$ cat src/rtl/uart_tx_frame_scheduler.sv
// Weighted round-robin arbiter sharing the 40-bit UART TX FIFO write port
// between the control path and the header-prefixed bulk data path.
//
// state    | meaning
// ---------+-------------------------------------------------
// OWN_CTRL | control path owns the port, burst_q counts its grants
// OWN_DATA | data path owns the port, burst_q counts its grants
module uart_tx_frame_scheduler #(
  parameter int unsigned CTRL_BURST  = 2,
  parameter int unsigned DATA_BURST  = 8,
  parameter logic [7:0]  DATA_HEADER = 8'hD0
) (
  input  logic        Clock,
  input  logic        Reset_N,
  input  logic        Ctrl_Valid,
  input  logic [39:0] Ctrl_Data,
  output logic        Ctrl_Ready,
  input  logic        Data_Valid,
  input  logic [31:0] Data_Frame,
  output logic        Data_Ready,
  input  logic        TX_Fifo_AFull,
  output logic        TX_Fifo_WE,
  output logic [39:0] TX_Fifo_Data,
  output logic        Owner,
  output logic [15:0] Ctrl_Count,
  output logic [15:0] Data_Count
);

  typedef enum logic {OWN_CTRL = 1'b0, OWN_DATA = 1'b1} owner_t;

  localparam logic [3:0] CTRL_LIM = 4'(CTRL_BURST);
  localparam logic [3:0] DATA_LIM = 4'(DATA_BURST);

  owner_t      owner_q, owner_d;
  logic [3:0]  burst_q, burst_d;
  logic [3:0]  limit;
  logic        own_valid, oth_valid;
  logic        grant_own, grant_oth;
  logic        grant_ctrl, grant_data;
  logic        we_q;
  logic [39:0] data_q;
  logic [15:0] ctrl_cnt_q, data_cnt_q;

  always_comb begin
    owner_d   = owner_q;
    burst_d   = burst_q;
    grant_own = 1'b0;
    grant_oth = 1'b0;
    own_valid = (owner_q == OWN_CTRL) ? Ctrl_Valid : Data_Valid;
    oth_valid = (owner_q == OWN_CTRL) ? Data_Valid : Ctrl_Valid;
    limit     = (owner_q == OWN_CTRL) ? CTRL_LIM : DATA_LIM;
    // almost-full freezes owner and burst counter entirely
    if (!TX_Fifo_AFull) begin
      if (own_valid && (burst_q < limit)) begin
        grant_own = 1'b1;
        burst_d   = burst_q + 4'd1;
      end else if (own_valid && !oth_valid) begin
        grant_own = 1'b1;
        burst_d   = limit;
      end else if (oth_valid) begin
        grant_oth = 1'b1;
        owner_d   = (owner_q == OWN_CTRL) ? OWN_DATA : OWN_CTRL;
        burst_d   = 4'd1;
      end else begin
        burst_d   = 4'd0;
      end
    end
    grant_ctrl = (grant_own && (owner_q == OWN_CTRL)) || (grant_oth && (owner_q == OWN_DATA));
    grant_data = (grant_own && (owner_q == OWN_DATA)) || (grant_oth && (owner_q == OWN_CTRL));
  end

  always_ff @(posedge Clock or negedge Reset_N) begin
    if (!Reset_N) begin
      owner_q    <= OWN_CTRL;
      burst_q    <= 4'd0;
      we_q       <= 1'b0;
      data_q     <= 40'd0;
      ctrl_cnt_q <= 16'd0;
      data_cnt_q <= 16'd0;
    end else begin
      owner_q <= owner_d;
      burst_q <= burst_d;
      we_q    <= grant_ctrl || grant_data;
      if (grant_ctrl) begin
        data_q     <= Ctrl_Data;
        ctrl_cnt_q <= ctrl_cnt_q + 16'd1;
      end else if (grant_data) begin
        data_q     <= {DATA_HEADER, Data_Frame};
        data_cnt_q <= data_cnt_q + 16'd1;
      end
    end
  end

  assign Ctrl_Ready   = grant_ctrl && Reset_N;
  assign Data_Ready   = grant_data && Reset_N;
  assign TX_Fifo_WE   = we_q;
  assign TX_Fifo_Data = data_q;
  assign Owner        = owner_q;
  assign Ctrl_Count   = ctrl_cnt_q;
  assign Data_Count   = data_cnt_q;

endmodule

$ cat config.mk
export PLATFORM = ihp-sg13g2
export DESIGN_NAME = uart_tx_frame_scheduler
export DESIGN_NICKNAME = d
export VERILOG_FILES = /design/src/rtl/uart_tx_frame_scheduler.sv
export SDC_FILE = /design/constraint.sdc
export NUM_CORES = 1
export LEC_CHECK = 0
export BUFFER_PORTS_ARGS = -buffer_cell sg13g2_buf_2
export CAP_MARGIN = 30
export CORE_MARGIN = 20
export CORE_UTILIZATION = 55
export DETAILED_ROUTE_END_ITERATION = 8
export GPL_ROUTABILITY_DRIVEN = 0
export PLACE_DENSITY = 0.87
export SLEW_MARGIN = 20
export SYNTH_ARGS = -nofsm -noshare
export SYNTH_HDL_FRONTEND = slang
export SYNTH_SLANG_ARGS = --single-unit
export TNS_END_PERCENT = 100
$ cat constraint.sdc
create_clock -name Clock -period 1.78 [get_ports Clock]
set_input_delay 0.089 -clock Clock [delete_from_list [all_inputs] [get_ports Clock]]
set_output_delay 0.089 -clock Clock [all_outputs]
set_load 0.05 [all_outputs]
$ cat ihp-sg13g2_excerpts/config.mk
# Excerpt of ihp-sg13g2/config.mk
# A value set with ?= is a default, which the design's own settings replace.
export DONT_USE_CELLS += \
sg13g2_lgcp_1 \
sg13g2_sighold \
sg13g2_slgcp_1 \
sg13g2_dfrbp_2
export CORE_MARGIN ?= 17.5
export PLACE_DENSITY ?= 0.65
export MIN_ROUTING_LAYER    ?= Metal2
export MAX_ROUTING_LAYER    ?= Metal5
$ cat ihp-sg13g2_excerpts/tech.lef
# Excerpt of ihp-sg13g2/lef/sg13g2_tech.lef
LAYER Metal1
  TYPE ROUTING ;
  DIRECTION HORIZONTAL ;
  PITCH 0.42 ;
  WIDTH 0.16 ;
END Metal1
LAYER Metal2
  TYPE ROUTING ;
  DIRECTION VERTICAL ;
  PITCH 0.48 ;
  WIDTH 0.20 ;
END Metal2
LAYER Metal3
  TYPE ROUTING ;
  DIRECTION HORIZONTAL ;
  PITCH 0.42 ;
  WIDTH 0.20 ;
END Metal3
LAYER Metal4
  TYPE ROUTING ;
  DIRECTION VERTICAL ;
  PITCH 0.48 ;
  WIDTH 0.20 ;
END Metal4
LAYER Metal5
  TYPE ROUTING ;
  DIRECTION HORIZONTAL ;
  PITCH 0.42 ;
  WIDTH 0.20 ;
END Metal5
# Excerpt of ihp-sg13g2/lef/sg13g2_stdcell.lef
SITE CoreSite
  CLASS CORE ;
  SIZE 0.48 BY 3.78 ;
END CoreSite
$ cat ihp-sg13g2_excerpts/setRC.tcl
# Excerpt of ihp-sg13g2/setRC.tcl
# Resistance in kohm and capacitance in pF, per um of wire. Final timing uses extracted values instead.
set_layer_rc -layer Metal2 -resistance 2.53519E-03 -capacitance 1.69121E-04
set_layer_rc -layer Metal3 -resistance 1.54329E-03 -capacitance 1.82832E-04
set_layer_rc -layer Metal4 -resistance 6.31424E-04 -capacitance 1.66454E-04
set_layer_rc -layer Metal5 -resistance 6.84051E-04 -capacitance 8.57431E-05
set_wire_rc -signal -resistance 2.07259E-03 -capacitance 1.73072E-04
set_wire_rc -clock -resistance 2.48603E-03 -capacitance 1.44812E-04
$ cat ihp-sg13g2_excerpts/cells.lib
/* Excerpt of the cell library that the flow read, with its values unchanged. Cells: for some kinds
   of gate, the type with the most total area after synthesis of the first run. Some cells of the
   worst setup path after layout of the first run are included. Delay tables are given for some arcs
   of that path, cut to the rows and columns near its slews and loads. Where several tables fit an
   arc's edges, the slowest sets its delay; tables that set no delay on this path are left out. The
   other tables are samples, cut to their first index points. Everything else is left out. */
/* ihp-sg13g2/lib/sg13g2_stdcell_typ_1p20V_25C.lib */
library (sg13g2_stdcell_typ_1p20V_25C) {
  delay_model : table_lookup;
  capacitive_load_unit (1,pf);
  leakage_power_unit : "1pW";
  time_unit : "1ns";
  voltage_unit : "1V";
  nom_temperature : 25;
  nom_voltage : 1.2;
  operating_conditions (sg13g2_stdcell_typ_1p20V_25C) {
    process : 1;
    temperature : 25;
    voltage : 1.2;
  }
  power_lut_template (POWER_7x7ds1) {
    variable_1 : input_transition_time;
    variable_2 : total_output_net_capacitance;
  }
  lu_table_template (TIMING_DELAY_7x7ds1) {
    variable_1 : input_net_transition;
    variable_2 : total_output_net_capacitance;
  }
  power_lut_template (passive_POWER_7x1ds1) {
    variable_1 : input_transition_time;
  }
  cell (sg13g2_a221oi_1) {
    area : 14.5152;
    pin (Y) {
      direction : "output";
      function : "!((A1*A2)+(B1*B2)+C1)";
      timing () {
        related_pin : "B2";
        timing_sense : negative_unate;
        timing_type : combinational;
        when : "(A1 * !A2 * B1 * !C1)";
        cell_rise (TIMING_DELAY_7x7ds1) {
          index_1 ("0.0186, 0.0966, 0.174");
          index_2 ("0.001, 0.0234, 0.039");
          values ( \
            "0.107336, 0.3069, 0.444153", \
            "0.136267, 0.33759, 0.475176", \
            "0.157489, 0.364341, 0.502094" \
          );
        }
      }
    }
    pin (A1) {
      direction : "input";
      capacitance : 0.00296655;
      rise_capacitance : 0.00294125;
      fall_capacitance : 0.00299185;
    }
    pin (A2) {
      direction : "input";
      capacitance : 0.00300247;
      rise_capacitance : 0.00305076;
      fall_capacitance : 0.00295419;
    }
    pin (B1) {
      direction : "input";
      capacitance : 0.00292453;
      rise_capacitance : 0.00291621;
      fall_capacitance : 0.00293285;
    }
    pin (B2) {
      direction : "input";
      capacitance : 0.00302059;
      rise_capacitance : 0.00308525;
      fall_capacitance : 0.00295594;
    }
    pin (C1) {
      direction : "input";
      capacitance : 0.0028559;
      rise_capacitance : 0.00293337;
      fall_capacitance : 0.00277843;
    }
  }
  cell (sg13g2_a22oi_1) {
    area : 10.8486;
    cell_leakage_power : 138.865;
    pin (Y) {
      direction : "output";
      function : "!((A1*A2)+(B1*B2))";
    }
    pin (A1) {
      direction : "input";
      capacitance : 0.00310361;
      rise_capacitance : 0.00308057;
      fall_capacitance : 0.00312665;
    }
    pin (A2) {
      direction : "input";
      capacitance : 0.00309569;
      rise_capacitance : 0.00314706;
      fall_capacitance : 0.00304433;
    }
    pin (B1) {
      direction : "input";
      capacitance : 0.00303787;
      rise_capacitance : 0.00317505;
      fall_capacitance : 0.0029007;
    }
    pin (B2) {
      direction : "input";
      capacitance : 0.00301539;
      rise_capacitance : 0.00307879;
      fall_capacitance : 0.002952;
    }
  }
  cell (sg13g2_and2_1) {
    area : 9.072;
    cell_leakage_power : 137.61;
    pin (X) {
      direction : "output";
      function : "(A*B)";
      timing () {
        related_pin : "B";
        timing_sense : positive_unate;
        timing_type : combinational;
        cell_rise (TIMING_DELAY_7x7ds1) {
          index_1 ("0.0966, 0.174, 0.3294");
          index_2 ("0.001, 0.0234, 0.039");
          values ( \
            "0.101782, 0.171414, 0.21506", \
            "0.12286, 0.19369, 0.237393", \
            "0.153264, 0.226618, 0.270243" \
          );
        }
      }
    }
    pin (A) {
      direction : "input";
      capacitance : 0.00254256;
      rise_capacitance : 0.00254437;
      fall_capacitance : 0.00254074;
    }
    pin (B) {
      direction : "input";
      capacitance : 0.00253612;
      rise_capacitance : 0.0025895;
      fall_capacitance : 0.00248274;
    }
  }
  cell (sg13g2_buf_1) {
    area : 7.2576;
    pin (X) {
      direction : "output";
      function : "A";
      timing () {
        related_pin : "A";
        timing_sense : positive_unate;
        timing_type : combinational;
        cell_rise (TIMING_DELAY_7x7ds1) {
          index_1 ("0.0186, 0.0966, 0.174");
          index_2 ("0.001, 0.0234, 0.039");
          values ( \
            "0.0497009, 0.115315, 0.158891", \
            "0.0829743, 0.149228, 0.192875", \
            "0.103788, 0.170779, 0.214343" \
          );
        }
      }
    }
    pin (A) {
      direction : "input";
      capacitance : 0.00226339;
      rise_capacitance : 0.00229273;
      fall_capacitance : 0.00223405;
    }
  }
  cell (sg13g2_buf_2) {
    area : 9.072;
    pin (X) {
      direction : "output";
      function : "A";
      timing () {
        related_pin : "A";
        timing_sense : positive_unate;
        timing_type : combinational;
        cell_rise (TIMING_DELAY_7x7ds1) {
          index_1 ("0.0186, 0.0966");
          index_2 ("0.001, 0.0468, 0.078");
          values ( \
            "0.0560683, 0.126202, 0.169967", \
            "0.0935084, 0.164723, 0.20844" \
          );
        }
      }
    }
    pin (A) {
      direction : "input";
      capacitance : 0.00261926;
      rise_capacitance : 0.002663;
      fall_capacitance : 0.00257552;
    }
  }
  cell (sg13g2_dfrbpq_1) {
    area : 48.9888;
    cell_leakage_power : 510.516;
    pin (Q) {
      direction : "output";
      function : "IQ";
      timing () {
        related_pin : "CLK";
        timing_sense : non_unate;
        timing_type : rising_edge;
        cell_rise (TIMING_DELAY_7x7ds1) {
          index_1 ("0.0186, 0.0966, 0.174");
          index_2 ("0.001, 0.0234, 0.039");
          values ( \
            "0.156312, 0.221556, 0.264872", \
            "0.193883, 0.259702, 0.303134", \
            "0.219552, 0.28525, 0.328671" \
          );
        }
      }
    }
    pin (CLK) {
      direction : "input";
      capacitance : 0.00276968;
      rise_capacitance : 0.00296935;
      fall_capacitance : 0.00253673;
      internal_power () {
        rise_power (passive_POWER_7x1ds1) {
          index_1 ("0.0186, 0.0966, 0.174");
          values ( \
            "0.0110468, 0.0106605, 0.0106869" \
          );
        }
      }
    }
    pin (D) {
      direction : "input";
      capacitance : 0.00141962;
      rise_capacitance : 0.00140953;
      fall_capacitance : 0.00142972;
    }
    pin (RESET_B) {
      direction : "input";
      capacitance : 0.00508666;
      rise_capacitance : 0.00509659;
      fall_capacitance : 0.00507838;
    }
    ff (IQ,IQN) {
      clear : "RESET_B'";
      clocked_on : "CLK";
      next_state : "D";
    }
  }
  cell (sg13g2_nor2b_1) {
    area : 9.072;
    pin (Y) {
      direction : "output";
      function : "!(A+!B_N)";
      timing () {
        related_pin : "A";
        timing_sense : negative_unate;
        timing_type : combinational;
        cell_fall (TIMING_DELAY_7x7ds1) {
          index_1 ("0.0186, 0.0966, 0.174");
          index_2 ("0.001, 0.0234");
          values ( \
            "0.0218649, 0.0737125", \
            "0.0430792, 0.119788", \
            "0.0544813, 0.15415" \
          );
        }
      }
    }
    pin (A) {
      direction : "input";
      capacitance : 0.00292348;
      rise_capacitance : 0.00299738;
      fall_capacitance : 0.00284958;
    }
    pin (B_N) {
      direction : "input";
      capacitance : 0.00226593;
      rise_capacitance : 0.00229613;
      fall_capacitance : 0.00223574;
    }
  }
  cell (sg13g2_xnor2_1) {
    area : 14.5152;
    cell_leakage_power : 194.767;
    pin (Y) {
      direction : "output";
      function : "!(A^B)";
      internal_power () {
        related_pin : "B";
        rise_power (POWER_7x7ds1) {
          index_1 ("0.0186, 0.0966, 0.174");
          index_2 ("0.001, 0.0234, 0.039");
          values ( \
            "0.00795466, 0.0079216, 0.00774113", \
            "0.00761747, 0.00777512, 0.00773681", \
            "0.00762305, 0.00778906, 0.00773407" \
          );
        }
      }
    }
    pin (A) {
      direction : "input";
      capacitance : 0.00562179;
      rise_capacitance : 0.00565498;
      fall_capacitance : 0.0055886;
    }
    pin (B) {
      direction : "input";
      capacitance : 0.00508831;
      rise_capacitance : 0.00510961;
      fall_capacitance : 0.00506701;
    }
  }
}
# The excerpt's cells in the synthesized netlist of the first run
# synth_cells_by_type
cell_type,n,area_um2
dfrbpq_1,78,3821.1
xnor2_1,31,450.0
a22oi_1,38,412.2
and2_1,44,399.2
buf_1,17,123.4
a221oi_1,4,58.1
buf_2,6,54.4
nor2b_1,1,9.1
other types (24),209,1903.3
total,428,7230.8

# Cell delays on the worst setup path of the routed design of the first run
# Extracted parasitics: loads include the wires, and delays are computed at the effective capacitance, not at the whole load.
# layout_path_start
path_type,register to output
launch_clock_arrival_ns,0.3321
# layout_arcs
cell_type,arc,edge_in_out,input_wire_delay_ns,input_transition_ns,load_pF,arc_delay_ns
dfrbpq_1,CLK->Q,rise->rise,0.0000,0.0336,0.0197,0.2178
buf_1,A->X,rise->rise,0.0002,0.0873,0.0266,0.1538
nor2b_1,A->Y,rise->fall,0.0003,0.1145,0.0130,0.0897
a221oi_1,B2->Y,fall->rise,0.0001,0.0650,0.0027,0.1397
buf_1,A->X,rise->rise,0.0000,0.1054,0.0339,0.1808
buf_1,A->X,rise->rise,0.0003,0.1439,0.0230,0.1608
and2_1,B->X,rise->rise,0.0004,0.1010,0.0032,0.1099
buf_2,A->X,rise->rise,0.0000,0.0321,0.0536,0.1418
# layout_capture
t_arrival_ns,1.5287
required_ns,1.6910
setup_slack_ns,0.1623

==> results of run 1 <==
## where the power goes
group          internal (mW)  total (mW)  switching [mW]
registers               2.74        2.92           0.174
clock network          0.680        1.12           0.438
logic                  0.496        1.52            1.03
total                   3.92        5.56            1.64
## metal layers
metal	vias to the layer above	global-route usage, %	wire [µm]
Metal1	2030	-	-
Metal2	1929	31.3	10700
Metal3	249	14.0	7380
Metal4	0	0.980	1430
Metal5	-	0	0
## cell type report
| class | count | area [µm²] | share of cell area [%] |
|---|---|---|---|
| sequential | 78 | 3820 | 39.0 |
| clock buffer | 17 | 392 | 4.00 |
| multi-input combinational | 268 | 2750 | 28.1 |
| clock inverter | 2 | 10.9 | 0.111 |
| timing repair buffer | 260 | 2560 | 26.1 |
| inverter | 50 | 272 | 2.77 |
## state kept, by name, indices dropped and copies added (netlist names)
register and count:
Owner 1, Ctrl_Count 16, TX_Fifo_WE 1, Data_Count 16, burst_q 4, TX_Fifo_Data 40
## cells by family (layout without fill, tap and decap cells)
kind of cell           count (synthesis)  after routing  synth area share (%)
XOR/XNOR                              32             32                  6.42
flip-flops                            78             78                  52.8
AO/OA/AOI/OAI                        117            117                  16.0
AND/OR/NAND/NOR                      119            119                  15.7
buffers and inverters                 82            329                  9.08
## tightest hold or removal path: stages
cell and delay, ps:
buf_2 60, and2_1 70, a21oi_1 70, a22oi_1 50
## layout by cell type (no fill, tap or decap), types with 18 or more instances in the layout
cell             n
a21oi_1         34
buf_1           62
nand4_1         18
and2_1          44
nand2_1         19
buf_2          156
a22oi_1         38
dfrbpq_1        78
o21ai_1         40
inv_1           52
xnor2_1         31
dlygate4sd3_1   41
## Yosys cell counts, drive strengths merged
| cell type | instances |
|---|---|
| a221oi | 4 |
| nor2 | 4 |
| inv | 50 |
| and4 | 3 |
| nand2b | 2 |
| and2 | 45 |
| nor3 | 6 |
| nand3 | 12 |
| or3 | 1 |
| and3 | 2 |
| nand3b | 2 |
| o21ai | 40 |
| a22oi | 38 |
| dfrbpq | 78 |
| xor2 | 1 |
| a21o | 1 |
| a21oi | 34 |
| nor4 | 2 |
| nor2b | 2 |
| buf | 32 |
| nand2 | 20 |
| xnor2 | 31 |
| nand4 | 18 |
## worst min path at each step
stage	start	to	slack, ps	depth (start not counted)
final	Ctrl_Data[30]	TX_Fifo_Data[30]$_DFFE_PN0P_	40	4
after CTS	Ctrl_Data[17]	TX_Fifo_Data[17]$_DFFE_PN0P_	20	4
after detailed placement	Data_Frame[10]	TX_Fifo_Data[10]$_DFFE_PN0P_	270	3
after floorplan	Reset_N	Ctrl_Count[0]$_DFFE_PN0P_	190	0
after global routing	Data_Valid	burst_q[3]$_DFFE_PN0N_	20	3
after global placement	Data_Frame[26]	TX_Fifo_Data[26]$_DFFE_PN0P_	270	3
## through the flow
stage	cells	instance area, µm²	util, %	setup slack, ps
after floorplan	428	7230	-	565
after global placement	615	8740	69.8	494
after detailed placement	615	8740	69.8	444
after CTS	675	9810	78.3	160
after global routing	675	9810	78.3	29.7
final	675	9810	78.3	162
==> results.toml, run 1 <==
[run_status]
outcome = "finished, violations left"
violations = "fanout limit"

[final_layout]
final_nets = 752
antenna_cells = 0
syn2layout_area_growth_pct = 35.6
drive_gt1_share_pct = 26.5
filler_cell_count = 489

[cts]
numCtsBuffers = 17
clk_path_buf_depth = 2
cts.sinks = 78
hold_buffers = 41
htreeDepth = 4
clk_pin_slew_worst_paths_ps = 30
cts_resized = 0
post-cts-setup-buffers = 0
cts_tree = "done"
cts-root-buf = "buf_4"
clk_latency_ps = 330

[timing]
finalMaxSlewViolations = 0
fin_setup_tns_ps = 0
period_share_pct = 90.9
hold_viol_final = 0
min_period_ps = 1620
slew-limit-headroom_pct = 81.4
skew_ps = 3.62
rsz0062_at_grt = "false"
hold-worst-slack_ps = 38.4
fmax_mhz = 618
fanout_violations = 1
tightest_slew_ps = 465
finalSetupViolCount = 0

[logic_synthesis]
synth_area_leader_cell = "dfrbpq_1"
synth.avg_cell_area_um2 = 16.9
synth-seq-cells = 78
synthTopCellsByArea = "dfrbpq_1 53%, xnor2_1 6.2%, a22oi_1 5.7%"
yosysSeqAreaShare_pct = 52.8
synthesis.area_um2 = 7230
yosys_warnings = 1
syn_nets = 505
synth_top_area_share_pct = 52.8
synth.distinct_cells = 32
netlist_instances = 428

[detailed_routing]
routedWlPerCell_um = 28.9
num_vias = 4208
drtPass1Iterations = 5
vias_per_cell = 6.23
final_antenna_net_count = 0
routed_wl_um = 19500
drc = 0
drtIter0Drc = 397

[worst_setup_path]
critPathMostFrequentCell = "buf_1"
worstRegToRegCells = 6
r2r_slack_ps = 410
cp_num_cells = 7
cpMaxStageDelayCell = "dfrbpq_1"
slowest_delay_ps = 220
crit_family = "buffers and inverters"
critPathKind = "reg2out"
worstPathMaxFanout = 8
r2r-start = "burst_q[1]$_DFFE_PN0N_"
path_cells = "buf_1 -> nor2b_1 -> a221oi_1 -> buf_1 -> buf_1 -> and2_1 -> buf_2"
regToRegEndpoint = "TX_Fifo_Data[24]$_DFFE_PN0P_"
critPathBufInv = 4
crit_arrival_ps = 1530
crit_path_end = "Data_Ready"
crit_start = "Owner$_DFFE_PN0P_"
required_ps = 1690
endpoint_kind = "primary output"
worstSetupStartpointType = "flop"

[power_and_ir_drop]
p_leak_nw = 256
powerDensity_nw_per_um2 = 567
total_power_mw = 5.56
ir_drop_mv = 9.89

[die]
die_y_um = 155
ios = 153
rows = 29
dieArea_um2 = 23900
initial_utilization_pct = 57.8
die_w_um = 155
taps = 0
core_area_um2 = 12500

[placement]
hpwlAfterDp_um = 14400
io_buffers = 152

[global_routing]
overflow = 0
grtUsageTotal_pct = 11.0
grt_pass1_wl_um = 29000
grt_max_degree = 17
antenna_found_initial = 0
grt_pass1_vias = 3994

[flow_run]
cap_violations = 0

[worst_hold_path]
worst_hold_path_type = "in2reg"
(Power assumes the default switching activity.)
==> inputs of run 2 (changes only) <==
--- a/config.mk
+++ b/config.mk
@@ -7,6 +7,7 @@
 export LEC_CHECK = 0
 export BUFFER_PORTS_ARGS = -buffer_cell sg13g2_buf_2
 export CAP_MARGIN = 30
+export CORE_ASPECT_RATIO = 0.8
 export CORE_MARGIN = 20
 export CORE_UTILIZATION = 55
 export DETAILED_ROUTE_END_ITERATION = 8
==> run 2 against run 1 <==
  * The flow still finishes with violations (fanout limit)
  * Hold slack lost 17 ps
  * Non-clock buffer count shrank 11
  * Fmax grew 11%
  * Clock skew grew 9.5 ps
  * Global-route usage shrank 0.64 points
  * Via count shrank 5.9%
  * Clock-buffer cell count is the same
  * Highest routed layer unchanged
  * Sequential share of layout area grew 0.43 points
  * Wire length shrank 5.6%
  * Utilization shrank 1.0 points
==> results.toml, run 2 (synthesis results as in run 1) <==
[run_status]
outcome = "finished, violations left"
violations = "fanout limit"

[cts]
clk_latency_ps = 330
cts_resized = 0
clk_pin_slew_worst_paths_ps = 30
numCtsBuffers = 17
cts.sinks = 78
htreeDepth = 4
cts-root-buf = "buf_4"
clk_path_buf_depth = 2
cts_tree = "done"

[detailed_routing]
routedWlPerCell_um = 27.8
final_antenna_net_count = 0
wirelength_metal2_um = 10200
drtPass1Iterations = 4
wl_metal4_um = 1020
drc = 0
routed_wl_um = 18400
vias_per_cell = 5.96
num_vias = 3960
metal3_length_um = 7210
drtIter0Drc = 408

[global_routing]
overflow = 0
use_metal4_pct = 0.745
grt_max_degree = 17
grt_use_metal3_pct = 14.2
busiest_layer = "Metal2"
grtUsageTotal_pct = 10.4
antenna_found_initial = 0
grt_util_metal2_pct = 28.6
grt_pass1_vias = 4085
grt_pass1_wl_um = 27900

[timing]
tightest_slew_ps = 395
fin_setup_tns_ps = 0
period_share_pct = 82.2
fmax_mhz = 684
min_period_ps = 1460
finalSetupViolCount = 0
finalMaxSlewViolations = 0
slew-limit-headroom_pct = 84.3
hold-worst-slack_ps = 21.0
hold_viol_final = 0
fanout_violations = 1
setup_slack_ps = 317
skew_ps = 13.2
rsz0062_at_grt = "false"

[worst_setup_path]
critPathBufInv = 1
cpMaxStageDelayCell = "dfrbpq_1"
path_cells = "nor4_2 -> nor3_2 -> nor2_1 -> and2_1 -> buf_2"
crit_path_end = "Ctrl_Ready"
r2r-start = "Owner$_DFFE_PN0P_"
cp_num_cells = 5
endpoint_kind = "primary output"
critPathKind = "reg2out"
slowest_delay_ps = 250
crit_start = "burst_q[1]$_DFFE_PN0N_"
required_ps = 1690
worstPathMaxFanout = 8
regToRegEndpoint = "TX_Fifo_Data[10]$_DFFE_PN0P_"
r2r_slack_ps = 340
worstRegToRegCells = 7
worstSetupStartpointType = "flop"
crit_family = "simple AND/OR/NAND/NOR gates"
crit_arrival_ps = 1370

[final_layout]
stdcell_area_um2 = 9700
layout_commonest_cell = "buf_2"
largest_reg_flops = 40
syn2layout_area_growth_pct = 34.1
final_cell_mix = "155 x buf_2, 78 x dfrbpq_1, 54 x buf_1"
drive_gt1_share_pct = 26.7
filler_cell_count = 490
final_nets = 741
antenna_cells = 0

[die]
dieArea_um2 = 24000
rows = 26
ios = 153
initial_utilization_pct = 57.6
die_w_um = 168
die_y_um = 143
taps = 0
core_area_um2 = 12500

[flow_run]
cap_violations = 0

[power_and_ir_drop]
ir_drop_mv = 10.2
powerDensity_nw_per_um2 = 569
p_leak_nw = 264

[placement]
hpwlAfterDp_um = 13600
post-place-ws_ps = 340
placed_cell_area_um2 = 8640
io_buffers = 152

[worst_hold_path]
worst_hold_path_type = "in2async"
run 2: layout make-up:
| type | instances | area, µm² | area share, % |
|---|---|---|---|
| clock buffers | 17 | 392 | 4.04 |
| clock inverters | 2 | 10.9 | 0.112 |
| inverters | 50 | 272 | 2.81 |
| multi-input cells | 268 | 2750 | 28.4 |
| flip-flops and latches | 78 | 3820 | 39.4 |
| repair buffers | 249 | 2450 | 25.3 |
run 2: routing by layer:
layer	vias up	part of all wire, %
Metal4	0	5.5
Metal5	-	0
Metal1	2005	-
Metal2	1809	55
Metal3	146	39
run 2: where the power goes:
group          internal (mW)  switching, mW
sequential              2.74          0.179
clock                  0.680          0.439
combinational          0.478           1.01
total                   3.90           1.62
run 2: how the worst min path moves through the flow:
stage             startpoint                      endpoint  slack [ps]  cells after the start
6_report             Reset_N     Data_Count[1]$_DFFE_PN0P_          20                      1
5_1_grt              Reset_N     Data_Count[1]$_DFFE_PN0P_           2                      1
4_1_cts              Reset_N     Data_Count[3]$_DFFE_PN0P_          20                      1
3_5_place_dp   Ctrl_Data[39]  TX_Fifo_Data[39]$_DFFE_PN0P_         260                      3
3_3_place_gp   Ctrl_Data[38]  TX_Fifo_Data[38]$_DFFE_PN0P_         260                      3
2_1_floorplan        Reset_N     Ctrl_Count[0]$_DFFE_PN0P_         190                      0
run 2: worst reg2reg max path, stage by stage, from the launching register on:
cell and delay, ps:
dfrbpq_1 230, buf_1 120, nand2_1 70, nand3b_1 350, buf_1 210, buf_1 140, a21oi_1 120, a22oi_1 80
run 2: timing repair:
item,in CTS,in global routing
hold buffers,40,0
setup endpoints to repair,0,1
setup buffers,0,1
endpoints found under the hold margin,40,0
run 2: through the flow:
stage | util, % | power, mW | std cells
floorplan | - | 3.93 | 428
global placement | 68.8 | 4.30 | 604
detailed placement | 68.8 | 4.35 | 604
CTS | 77.3 | 5.53 | 663
global route | 77.3 | 5.73 | 664
finish | 77.3 | 5.52 | 664
==> inputs of run 3 (changes only) <==
--- a/config.mk
+++ b/config.mk
@@ -9,10 +9,10 @@
 export CAP_MARGIN = 30
 export CORE_ASPECT_RATIO = 0.8
 export CORE_MARGIN = 20
-export CORE_UTILIZATION = 55
+export CORE_UTILIZATION = 46
 export DETAILED_ROUTE_END_ITERATION = 8
 export GPL_ROUTABILITY_DRIVEN = 0
-export PLACE_DENSITY = 0.87
+export PLACE_DENSITY = 0.78
 export SLEW_MARGIN = 20
 export SYNTH_ARGS = -nofsm -noshare
 export SYNTH_HDL_FRONTEND = slang
==> constraint.sdc (replaced) <==
create_clock -name Clock -period 1.2 [get_ports Clock]
set_input_delay 0.06 -clock Clock [delete_from_list [all_inputs] [get_ports Clock]]
set_output_delay 0.06 -clock Clock [all_outputs]
set_load 0.05 [all_outputs]
==> run 3 against run 2 <==
  * The run still ends with fanout limit unresolved
  * Clock skew fell by 4.6 ps
  * Clock power grew to 2.7 times the previous value
  * Non-clock buffer count rose by 24
  * Setup slack lost 300 ps
  * Register-to-register slack lost 310 ps
  * Cell area up 8.9%
==> results.toml, run 3 (synthesis results as in run 1) <==
[timing]
skew_ps = 8.51
min_period_ps = 1180
fin_setup_tns_ps = 0
finalMaxSlewViolations = 0
fanout_violations = 1
finalSetupViolCount = 0
hold-worst-slack_ps = 15.4
fmax_mhz = 847
period_share_pct = 98.4
tightest_slew_ps = 221
rsz0062_at_grt = "true"
slew-limit-headroom_pct = 91.2
hold_viol_final = 0

[die]
die_y_um = 152
die_w_um = 180
taps = 0
dieArea_um2 = 27400
rows = 28
initial_utilization_pct = 48.9
ios = 153
core_area_um2 = 14800

[global_routing]
grt_max_degree = 17
grtUsageTotal_pct = 8.86
grt_pass1_vias = 4114
overflow = 0
antenna_found_initial = 0
grt_pass1_wl_um = 28100

[final_layout]
final_nets = 765
syn2layout_area_growth_pct = 46.0
filler_cell_count = 658
layout_commonest_cell = "buf_2"
antenna_cells = 0
largest_reg_flops = 40
drive_gt1_share_pct = 29.2
final_cell_mix = "164 x buf_2, 76 x dfrbpq_1, 67 x buf_1"

[detailed_routing]
drtIter0Drc = 353
routedWlPerCell_um = 26.6
vias_per_cell = 5.87
metal3_length_um = 7520
drc = 0
drtPass1Iterations = 4
wl_metal4_um = 874
num_vias = 4112
wirelength_metal2_um = 10300
final_antenna_net_count = 0
routed_wl_um = 18700

[cts]
clk_pin_slew_worst_paths_ps = 30
clk_latency_ps = 290
numCtsBuffers = 17
clk_path_buf_depth = 2
cts-root-buf = "buf_8"
htreeDepth = 4
cts_tree = "done"
cts.sinks = 78

[power_and_ir_drop]
seqPwrFrac_pct = 43.9
p_clk_share_pct = 30.5
powerDensity_nw_per_um2 = 928
ir_drop_mv = 16.5
intPower_mw = 7.12
power_frac_comb_pct = 25.7
swShare_pct = 27.4
power_switching_mw = 2.68
p_leak_nw = 358

[worst_setup_path]
required_ps = 1140
worstRegToRegCells = 8
worstSetupStartpointType = "flop"
crit_arrival_ps = 1120
worstPathMaxFanout = 4
r2r-start = "Owner$_DFFE_PN0P_"
r2r_slack_ps = 30
critPathKind = "reg2out"
endpoint_kind = "primary output"
regToRegEndpoint = "TX_Fifo_Data[7]$_DFFE_PN0P_"

[run_status]
violations = "fanout limit"
outcome = "finished, violations left"

[placement]
io_buffers = 152
hpwlAfterDp_um = 13800

[worst_hold_path]
worst_hold_path_type = "in2reg"
hold_path_depth = 2
hold_end = "burst_q[2]$_DFFE_PN0N_"
worstHoldStart = "TX_Fifo_AFull"

[flow_run]
cap_violations = 0
-- run 3: power groups by stage --
stage / Sequential (mW) / Combinational [mW] / Clock [mW]
after global routing: 4.33 / 2.69 / 3.11
after detailed placement: 4.32 / 2.27 / 0
after floorplan: 4.96 / 0.868 / 0
after global placement: 4.30 / 2.23 / 0
after CTS: 4.29 / 2.42 / 3.02
final: 4.30 / 2.51 / 2.99
-- run 3: per-stage QoR --
| stage | instance area (µm²) | utilization, % | std cells | power, mW | worst slack, ps |
|---|---|---|---|---|---|
| 2_1_floorplan | 7230 | - | 428 | 5.83 | 13.5 |
| 3_5_place_dp | 8810 | 59.6 | 616 | 6.59 | 27.6 |
| 4_1_cts | 10400 | 70.6 | 693 | 9.74 | -4.92 |
| 3_3_place_gp | 8810 | 59.6 | 616 | 6.53 | 65.3 |
| 6_report | 10600 | 71.4 | 701 | 9.80 | 18.9 |
| 5_1_grt | 10600 | 71.4 | 701 | 10.1 | -50.6 |
-- run 3: critical path, stage by stage, from the launching register on --
cell and delay [ps]:
dfrbpq_2 210, buf_8 80, nor2b_2 30, a221oi_1 130, buf_2 120, buf_8 70, and2_1 100, buf_8 90
-- run 3: final cells by class --
cell class / instances / area (µm²) / area share, %
sequential: 78 / 3820 / 36.2
clock buffer: 30 / 844 / 7.99
timing repair buffer: 273 / 2830 / 26.8
multi-input combinational: 268 / 2780 / 26.3
clock inverter: 2 / 10.9 / 0.103
inverter: 50 / 272 / 2.58
-- run 3: per-layer routing --
layer	track usage [%]	share of wire, %
Metal2	24.4	55
Metal3	12.5	40
Metal4	0	4.7
Metal5	0	0
-- run 3: worst max-delay path by stage --
stage | startpoint | endpoint | slack (ps) | cells after the start
final | Owner$_DFFE_PN0P_ | Data_Ready | 20 | 7
after CTS | burst_q[3]$_DFFE_PN0N_ | Data_Ready | -5 | 6
after global placement | Owner$_DFFE_PN0P_ | Data_Count[3]$_DFFE_PN0P_ | 70 | 7
after detailed placement | Owner$_DFFE_PN0P_ | Data_Count[3]$_DFFE_PN0P_ | 30 | 7
after floorplan | Data_Count[4]$_DFFE_PN0P_ | Data_Count[14]$_DFFE_PN0P_ | 10 | 4
after global routing | Owner$_DFFE_PN0P_ | Data_Ready | -50 | 7
-- run 3: what timing repair did --
action / in CTS / in global routing
hold endpoints to repair: 41 / 1
setup buffers: 4 / 6
hold buffers: 41 / 2
setup endpoints to repair: 2 / 31
resized for setup: 11 / 12
pin swaps: 2 / 6
